**src/rtl/neuron_pkg.sv**
```systemverilog
// neuron_pkg
// Shared definitions for the time-multiplexed neuron layer:
//   - default fixed-point format (Q8.12, 20-bit two's complement)
//   - FSM state encoding
//   - round-half-up / saturate helper used by the MAC output stage
// Optional feature macro used by the files importing this package: NEURON_RELU_EN.
package neuron_pkg;

    localparam int DATA_W_DEF = 20;
    localparam int FRAC_W_DEF = 12;

    // 1.0 in the default Q8.12 format
    localparam logic [DATA_W_DEF-1:0] ONE = 20'h01000;

    // Helper arithmetic runs at a fixed 64-bit width; the accumulator plus the
    // shifted bias must fit in this, which holds up to DATA_W of about 30.
    localparam int CALC_W = 64;

    typedef enum logic [1:0] {
        ST_IDLE = 2'd0,
        ST_MAC  = 2'd1,
        ST_BIAS = 2'd2,
        ST_DONE = 2'd3
    } state_e;

    // Round half up at bit frac_w, then clamp to a data_w-bit signed range.
    function automatic logic signed [CALC_W-1:0] round_sat(
        input logic signed [CALC_W-1:0] val,
        input int                       frac_w,
        input int                       data_w
    );
        logic signed [CALC_W-1:0] r;
        logic signed [CALC_W-1:0] hi;
        logic signed [CALC_W-1:0] lo;
        r  = (val + (64'sd1 <<< (frac_w - 1))) >>> frac_w;
        hi = (64'sd1 <<< (data_w - 1)) - 64'sd1;
        lo = -(64'sd1 <<< (data_w - 1));
        if (r > hi)
            r = hi;
        else if (r < lo)
            r = lo;
        return r;
    endfunction

endpackage

```
**src/rtl/neuron_mac.sv**
```systemverilog
// neuron_mac
// Signed multiply-accumulate with synchronous clear and enable, plus a
// combinational output stage: acc + (bias <<< FRAC_W), rounded half up,
// shifted down by FRAC_W and saturated to DATA_W bits.
// Macro: NEURON_RELU_EN defined -> negative saturated results forced to 0.
// Ports:
//   clk, rst_n   clock / async active-low reset
//   clr          zero the accumulator (priority over en)
//   en           acc += a*b
//   a, b         signed operands
//   bias         signed bias for the output stage
//   result       rounded, saturated (optionally rectified) output
module neuron_mac
    import neuron_pkg::*;
#(
    parameter int DATA_W = DATA_W_DEF,
    parameter int FRAC_W = FRAC_W_DEF,
    parameter int ACC_W  = 2*DATA_W_DEF + 2
) (
    input  logic                     clk,
    input  logic                     rst_n,
    input  logic                     clr,
    input  logic                     en,
    input  logic signed [DATA_W-1:0] a,
    input  logic signed [DATA_W-1:0] b,
    input  logic signed [DATA_W-1:0] bias,
    output logic signed [DATA_W-1:0] result
);

    logic signed [2*DATA_W-1:0] prod;
    logic signed [ACC_W-1:0]    prod_x;
    logic signed [ACC_W-1:0]    acc;
    logic signed [CALC_W-1:0]   acc_x;
    logic signed [CALC_W-1:0]   bias_x;
    logic signed [DATA_W-1:0]   sat_q;

    assign prod   = a * b;
    assign prod_x = $signed({{(ACC_W-2*DATA_W){prod[2*DATA_W-1]}}, prod});

    always_ff @(posedge clk or negedge rst_n) begin
        if (!rst_n)
            acc <= '0;
        else if (clr)
            acc <= '0;
        else if (en)
            acc <= acc + prod_x;
    end

    assign acc_x  = $signed({{(CALC_W-ACC_W){acc[ACC_W-1]}}, acc});
    assign bias_x = $signed({{(CALC_W-DATA_W){bias[DATA_W-1]}}, bias});
    assign sat_q  = DATA_W'(round_sat(acc_x + (bias_x <<< FRAC_W), FRAC_W, DATA_W));

`ifdef NEURON_RELU_EN
    assign result = sat_q[DATA_W-1] ? '0 : sat_q;
`else
    assign result = sat_q;
`endif

endmodule

```
**src/rtl/neuron_layer_seq.sv**
```systemverilog
// neuron_layer_seq
// Fully-connected layer, N_IN signed activations in, N_OUT out, computed
// one product per cycle on a single shared MAC. Weights and biases live in a
// small register file written through the cfg port while the layer is idle.
// Macro: NEURON_RELU_EN (see neuron_mac) selects ReLU on the outputs.
// Ports:
//   clk, rst_n                  clock / async active-low reset
//   in_valid, in_ready, in_data input vector handshake, element i at [i*DATA_W +: DATA_W]
//   out_valid, out_ready, out_data result vector handshake, neuron o at [o*DATA_W +: DATA_W]
//   cfg_we, cfg_addr, cfg_wdata  register write: addr o*N_IN+i -> weight, N_OUT*N_IN+o -> bias
//   cfg_ready                   high only when idle; writes while busy are dropped
//
// state | meaning
// IDLE  | waiting for an input vector, cfg writes accepted
// MAC   | accumulating in[i]*w[o*N_IN+i] for neuron o, one i per cycle
// BIAS  | add bias, round, saturate, store out slot o, clear accumulator
// DONE  | result vector presented until out_ready
module neuron_layer_seq
    import neuron_pkg::*;
#(
    parameter int DATA_W = DATA_W_DEF,
    parameter int FRAC_W = FRAC_W_DEF,
    parameter int N_IN   = 2,
    parameter int N_OUT  = 9
) (
    input  logic                              clk,
    input  logic                              rst_n,
    input  logic                              in_valid,
    output logic                              in_ready,
    input  logic [N_IN*DATA_W-1:0]            in_data,
    output logic                              out_valid,
    input  logic                              out_ready,
    output logic [N_OUT*DATA_W-1:0]           out_data,
    input  logic                              cfg_we,
    input  logic [$clog2(N_OUT*(N_IN+1))-1:0] cfg_addr,
    input  logic [DATA_W-1:0]                 cfg_wdata,
    output logic                              cfg_ready
);

    localparam int ACC_W  = 2*DATA_W + $clog2(N_IN) + 1;
    localparam int N_CFG  = N_OUT*(N_IN+1);
    localparam int CFG_AW = $clog2(N_CFG);
    localparam int IW     = (N_IN  > 1) ? $clog2(N_IN)  : 1;
    localparam int OW     = (N_OUT > 1) ? $clog2(N_OUT) : 1;

    localparam logic [1:0] IDLE = ST_IDLE;
    localparam logic [1:0] MAC  = ST_MAC;
    localparam logic [1:0] BIAS = ST_BIAS;
    localparam logic [1:0] DONE = ST_DONE;

    logic [1:0]              state;
    logic [IW-1:0]           i_idx;
    logic [OW-1:0]           o_idx;
    logic [N_IN*DATA_W-1:0]  in_reg;
    logic [N_OUT*DATA_W-1:0] out_reg;
    logic [DATA_W-1:0]       cfg_mem [N_CFG];
    logic [CFG_AW-1:0]       w_addr;
    logic [CFG_AW-1:0]       b_addr;
    logic signed [DATA_W-1:0] mac_result;

    assign in_ready  = (state == IDLE);
    assign cfg_ready = (state == IDLE);
    assign out_valid = (state == DONE);
    assign out_data  = out_reg;

    always_ff @(posedge clk or negedge rst_n) begin
        if (!rst_n) begin
            for (int k = 0; k < N_CFG; k++)
                cfg_mem[k] <= '0;
        end else if (cfg_we && (state == IDLE) && (32'(cfg_addr) < N_CFG)) begin
            cfg_mem[cfg_addr] <= cfg_wdata;
        end
    end

    assign w_addr = CFG_AW'(o_idx) * CFG_AW'(N_IN) + CFG_AW'(i_idx);
    assign b_addr = CFG_AW'(N_OUT*N_IN) + CFG_AW'(o_idx);

    always_ff @(posedge clk or negedge rst_n) begin
        if (!rst_n) begin
            state   <= IDLE;
            i_idx   <= '0;
            o_idx   <= '0;
            in_reg  <= '0;
            out_reg <= '0;
        end else begin
            case (state)
                IDLE: begin
                    if (in_valid) begin
                        in_reg <= in_data;
                        i_idx  <= '0;
                        o_idx  <= '0;
                        state  <= MAC;
                    end
                end
                MAC: begin
                    if (i_idx == IW'(N_IN-1)) begin
                        i_idx <= '0;
                        state <= BIAS;
                    end else begin
                        i_idx <= i_idx + 1'b1;
                    end
                end
                BIAS: begin
                    out_reg[o_idx*DATA_W +: DATA_W] <= mac_result;
                    if (o_idx == OW'(N_OUT-1)) begin
                        state <= DONE;
                    end else begin
                        o_idx <= o_idx + 1'b1;
                        state <= MAC;
                    end
                end
                DONE: begin
                    if (out_ready)
                        state <= IDLE;
                end
                default: state <= IDLE;
            endcase
        end
    end

    // Accumulator is cleared while idle and in every BIAS cycle, so each
    // neuron starts its MAC run from zero.
    neuron_mac #(
        .DATA_W (DATA_W),
        .FRAC_W (FRAC_W),
        .ACC_W  (ACC_W)
    ) u_mac (
        .clk    (clk),
        .rst_n  (rst_n),
        .clr    ((state == IDLE) || (state == BIAS)),
        .en     (state == MAC),
        .a      ($signed(in_reg[i_idx*DATA_W +: DATA_W])),
        .b      ($signed(cfg_mem[w_addr])),
        .bias   ($signed(cfg_mem[b_addr])),
        .result (mac_result)
    );

endmodule

```
**config.mk**
```make
export PLATFORM = asap7
export DESIGN_NAME = neuron_layer_seq
export DESIGN_NICKNAME = d
export VERILOG_FILES = /design/src/rtl/neuron_pkg.sv /design/src/rtl/neuron_mac.sv /design/src/rtl/neuron_layer_seq.sv
export SDC_FILE = /design/constraint.sdc
export NUM_CORES = 2
export LEC_CHECK = 0
export BUFFER_PORTS_ARGS = -buffer_cell BUFx4_ASAP7_75t_R
export CAP_MARGIN = 5
export CORE_ASPECT_RATIO = 0.9
export CORE_MARGIN = 1.5
export CORE_UTILIZATION = 60
export CORNER = WC
export CTS_CLUSTER_SIZE = 8
export DETAILED_ROUTE_END_ITERATION = 12
export HOLD_SLACK_MARGIN = 5.0
export PLACE_DENSITY = 0.8
export SYNTH_ARGS = -nofsm -noshare
export SYNTH_HDL_FRONTEND = slang
export SYNTH_HIERARCHICAL = 1
export SYNTH_MINIMUM_KEEP_SIZE = 0
export SYNTH_SLANG_ARGS = --single-unit
export TNS_END_PERCENT = 30
```
**constraint.sdc**
```tcl
# times in ps, capacitances in fF
create_clock -name clk -period 3520 [get_ports clk]
set_clock_uncertainty 5 [all_clocks]
set_input_delay 528 -clock clk [delete_from_list [all_inputs] [get_ports clk]]
set_output_delay 528 -clock clk [all_outputs]
set_load 10 [all_outputs]
```
# Yosys cells after proc, flatten, opt, wreduce, memory -nomap -nowiden
# Cells that the tools add are included.
[totals]
register_bits = 809
inputBits = 70
output_inout_bits = 183
[classes]
addsub = 8
multipliers = 3
n_lt_le_gt_ge = 7
n_eq_ne = 8
shifts = 3
n_mux = 25
n_bitwise = 3
reduce_logical = 12
[op_table]
columns = ["op", "count"]
rows = [
  ["$bwmux W540", 1],
  ["$bmux W20 S5", 2],
  ["$bwmux W180", 1],
  ["$shift A20 B34 Y180 const A", 1],
  ["$shiftx A20 B34 Y180", 1],
  ["$mux W20", 7],
  ["$demux W20 S5", 1],
  ["$mux W42", 2],
  ["$gt A52 B20 Y1 const B", 1],
  ["$lt A52 B20 Y1 const B", 1],
  ["$add A43 B13 Y44 const B", 1],
  ["$add A42 B32 Y43", 1],
  ["$add A42 B40 Y42", 1],
  ["$mul A20 B20 Y40", 1],
  ["$shiftx A40 B7 Y20", 1],
  ["$neg A9 Y34", 1],
  ["$ge A6 B6 Y1 const B", 3],
  ["$not A5 Y6", 3],
  ["$mux W2", 4],
  ["$mux W4", 2],
  ["$pmux W2 S4", 1],
  ["$pmux W4 S2", 1],
  ["$mul A4 B3 Y7 const B", 1],
  ["$lt A6 B1 Y1 const B", 1],
  ["other kinds (19)", 29],
]

# Logic depth before layout (Yosys ltp)
[depth]
word_depth = 12
depth_mapped = 41

# Hierarchy
# Netlist, hierarchy kept.
[modules_own_cells]
columns = ["module", "n_inst", "cells_each", "area_each_um2"]
rows = [
  ["neuron_layer_seq", 1, 4458, 622.449],
  ["neuron_mac", 1, 2665, 290.623],
]

# Least setup slack after synthesis
# No wires, ideal clock.
[synth_timing]
kind = "register to register"
from = "register i_idx"
to = "register u_mac.acc[38]"
arrival_time_ps = 1854.3
required_ps = 3503.8
setup_slack_ps = 1649.5
path_stages_with_launch = 41
n_path_buf = 9
synth_period_minus_slack_ps = 1870.5
path_cell_list = "DFFASRHQNx1 -> BUFx2 -> INVx1 -> BUFx3 -> BUFx2 -> BUFx2 -> AOI21x1 -> BUFx2 -> BUFx2 -> BUFx2 -> AND2x2 -> FAx1 -> INVx1 -> AND2x2 -> FAx1 -> INVx1 -> FAx1 -> INVx1 -> [... 5 more ...] -> FAx1 -> INVx1 -> FAx1 -> INVx1 -> FAx1 -> MAJx2 -> OA211x2 -> OR5x1 -> AO32x1 -> OA211x2 -> OAI21x1 -> AOI21x1 -> OR2x2 -> OR3x1 -> OA211x2 -> XNOR2x1 -> OA211x2 -> BUFx2"
[synth_via]
elab_chain_cells = 9
[synth_lines]
columns = ["item", "line", "rtl"]
rows = [
  ["start: declaration", "neuron_layer_seq.sv:52", "logic [IW-1:0] i_idx;"],
  ["start signal: assignment", "neuron_layer_seq.sv:100", "i_idx <= i_idx + 1'b1;"],
  ["parallel branches: the longest is 5 deep, another holds $mul A1 B3 Y4", "n/a", ""],
  ["$mul A20 B20 Y40 *", "neuron_mac.sv:37", "assign prod = a * b;"],
  ["$add A42 B40 Y42 *", "neuron_mac.sv:46", "acc <= acc + prod_x;"],
  ["$mux W42 *", "neuron_mac.sv:45", "else if (en)"],
  ["$mux W42 *", "neuron_mac.sv:43", "else if (clr)"],
  ["end signal: assignment", "neuron_mac.sv:46", ""],
  ["end: declaration", "neuron_mac.sv:32", "logic signed [ACC_W-1:0] acc;"],
]
# Mark *: on every way between the ends. The select of a mux whose other input is x is not followed.
# A chain may end at the register's enable or synchronous reset.

# Final worst setup path
[layout_timing]
from = "register o_idx[1]"
to = "register u_mac.acc[40]"
[layout_via]
elab_chain_cells = 9
[layout_lines]
columns = ["item", "line", "rtl"]
rows = [
  ["start: declaration", "neuron_layer_seq.sv:53", "logic [OW-1:0] o_idx;"],
  ["start signal: assignment", "neuron_layer_seq.sv:108", "o_idx <= o_idx + 1'b1;"],
  ["$add A5 B1 Y5", "neuron_layer_seq.sv:75", "assign w_addr = CFG_AW'(o_idx) * CFG_AW'(N_IN) + CFG_AW'(i_idx);"],
  ["$not A5 Y6 (implied by the code)", "neuron_layer_seq.sv:133", ".b ($signed(cfg_mem[w_addr])),"],
  ["$bmux W20 S5", "neuron_layer_seq.sv:133", ""],
  ["$mux W20 (implied by the code) (2 in series)", "neuron_layer_seq.sv:133", ""],
  ["$mul A20 B20 Y40", "neuron_mac.sv:37", ""],
  ["$add A42 B40 Y42", "neuron_mac.sv:46", ""],
  ["$mux W42", "neuron_mac.sv:45", ""],
  ["$mux W42", "neuron_mac.sv:43", ""],
]
# Every way passes these cells. The select of a mux whose other input is x is not followed.

==> impl_results.md <==
* Post-DRT Antenna Nets at 0
* Period utilization at between 70% and 80%
* Fin. max-slew vios at 40
* Final setup viols at 0
* Die height at between 40 and 50 um
* Root Driver: BUFx8
* Worst hold-check path type: flop to flop
* Postcts setup bufs at 0
* Crit end category: flop
* CP delay by family, top: adder cells
* CTS tree: built
* DR WL/cell at 2.84 um
* Crit path top cell by count: FAx1
* Area growth syn-to-layout at 8.58%
* CP Max Fanout at 106
* Crit. Startpoint: o_idx[1]$_DFFE_PN0P_
* Vias post-DR at 67,400
* Fin. Hold Viols at 0
* # DRC at 0
* Clock Pin Slew Worst Setup and Hold Paths at between 15 and 20 ps
* Nets at around 8,400
* Dpl hpwl at 16.4 mm
* Critical path's largest stage delay at 233 ps
* Latest clock arrival within the worst-skew pair at 175 ps
* Largest register FFs at 540
* Largest net degree at the start of global routing at 107
* Ys Warns at 33
* Core Rows at around 140
* Layout cell share with drive strength beyond 1 at 31.1%
* Cell Area, Synth at 913 um2
* RSZ-0062 raised after global routing: no
* Most instantiated cells after synthesis: INVx1, DFFASRHQNx1, NAND2x1
* Buffers & Inverters on Critical Path at 6
* Top Metal Used: M7
* Hold Path Origin: u_mac/acc[3]$_DFFE_PN0P_
* Drt first pass iters at 7
* Initial drt markers at 2,231
* Num CTS Buffers at 111
* FFs w/ async S/R, synth at 100%
* DR WL M4 at 4.57 mm
* WL M2 at just over 7 mm
* Register area share after synthesis at between 30% and 40%
* Grt total ovfl at 0
* IO Port Bufs at 252
* Worst slew margin relative to its limit at -7.38%
* Mapped Cells at 7,123
* Syn_area_per_cell at 0.128 um2
* Failing checks: slew limit
* H-tree levels at 3
* Synthesized flop and latch total at 809
* Ys flop type: DFFASRHQNx1
* Core ar. at 1510 um2
* M3 wire len at 11.0 mm
* Max_cap viols at 0
* Library cells used by synthesis at 52
* Outcome: complete, but fails checks
* Avg Vias per Cell at 8.18
* Chip Width at between 40 and 50 um
* Global Route Usage Sum at 15.6%
* Crit start category: flop
* First-pass GRT wire length at 35.1 mm
* Post-synth top area share at 33.6%
* Most frequent cell after synthesis: INVx1
* Max frequency at 394 MHz
* Fill cells at 7,635
* Reg2reg start: o_idx[1]$_DFFE_PN0P_
* Final wirelength at 23.4 mm
* Biggest register: cfg_mem
* Setup TNS at 0 ps
* CP max stage cell: FAx1
* Clock Path Buffers at 3
* # resized after CTS at 0
* Largest area contributor in the netlist: DFFASRHQNx1
* Synth top area cells: DFFASRHQNx1, FAx1, NAND2x1, OA21x2, AND2x2
* Starting Density at roughly 60%
* Worst-margin pin slew at 344 ps
* Die area at around 1800 um2
* Worst EP arrival at approximately 2700 ps
* Final RePlAce weighted congestion at 0.608
* Tmin final at 2539 ps
* Vias in the first global route at 59,800
* Hold buffers post-CTS at 0
* # IOs at 253
* N_diodes at 0
* Worst Path Required at 3635 ps
* Clk sinks at 809
* Setup CP Type: flop to flop
path summary, 6_finish.rpt:
| check | slack [ps] | to | cells past startpoint |
|---|---|---|---|
| worst max-delay path | 981 | u_mac/acc[40]$_DFFE_PN0P_ | 30 |
| worst min register to register | 93 | u_mac/acc[3]$_DFFE_PN0P_ | 1 |
| min in group asynchronous | 353 | in_reg[9]$_DFFE_PN0P_ | 1 |
| worst min-delay path | 93 | u_mac/acc[3]$_DFFE_PN0P_ | 1 |
| worst max register to register | 981 | u_mac/acc[40]$_DFFE_PN0P_ | 30 |
| max in group asynchronous | 2658 | out_data[98]$_DFFE_PN0P_ | 4 |
routing by layer:
| layer | vias up | global-route usage [%] |
|---|---|---|
| M7 | - | 0.0281 |
| M6 | 2 | 0 |
| M5 | 26 | 2.49 |
| M4 | 589 | 5.76 |
| M3 | 7024 | 30.5 |
| M2 | 37200 | 38.3 |
| M1 | 22500 | - |
stage by stage:
step           hold WS, ps  cells  setup slack, ps  util [%]  instance area, um2
4_1_cts               93.1   8234             1059      65.7                 991
5_1_grt               97.3   8234              922      65.7                 991
3_3_place_gp          91.8   8115             1109      63.2                 954
2_1_floorplan         87.5   7930             1650         -                 948
3_5_place_dp          91.8   8115             1070      63.2                 954
6_report              92.8   8234              981      65.7                 991
cell type report:
class	count	area, um2	area share (%)
Timing Repair Buffer	390	37.4	3.77
Sequential cell	809	307	30.9
Tap cell	341	9.94	1.00
Clock inverter	5	2.20	0.222
Multi-Input combinational cell	4559	512	51.6
Tie cell	809	35.4	3.57
Clock buffer	114	35.0	3.53
Inverter	1207	53.0	5.35
cell families after synthesis:
kind of cell / count (synthesis) / share of synthesized area (%)
and+or+nand+nor: 1999 / 19.4
AOI/OAI and AO/OA: 1783 / 21.2
buffers and inverters: 1753 / 10.4
DFF: 809 / 33.6
adders and majority gates: 497 / 10.5
xor gates and xnor gates: 280 / 4.92
other: 2 / 0.00958
cells in the final DEF (no fill, tap or decap), types with 167 or more instances in the layout:
master	n
TIEHIx1	809
BUFx4	251
OA21x2	536
FAx1	426
DFFASRHQNx1	809
XNOR2x2	167
AND2x2	617
INVx1	1201
NOR2x1	320
NAND2x1	720
OA211x2	296
AO21x1	512
Power is left out: the tool's default activity adds up to more than one toggle a clock period on the data nets, which glitch-free logic cannot reach.
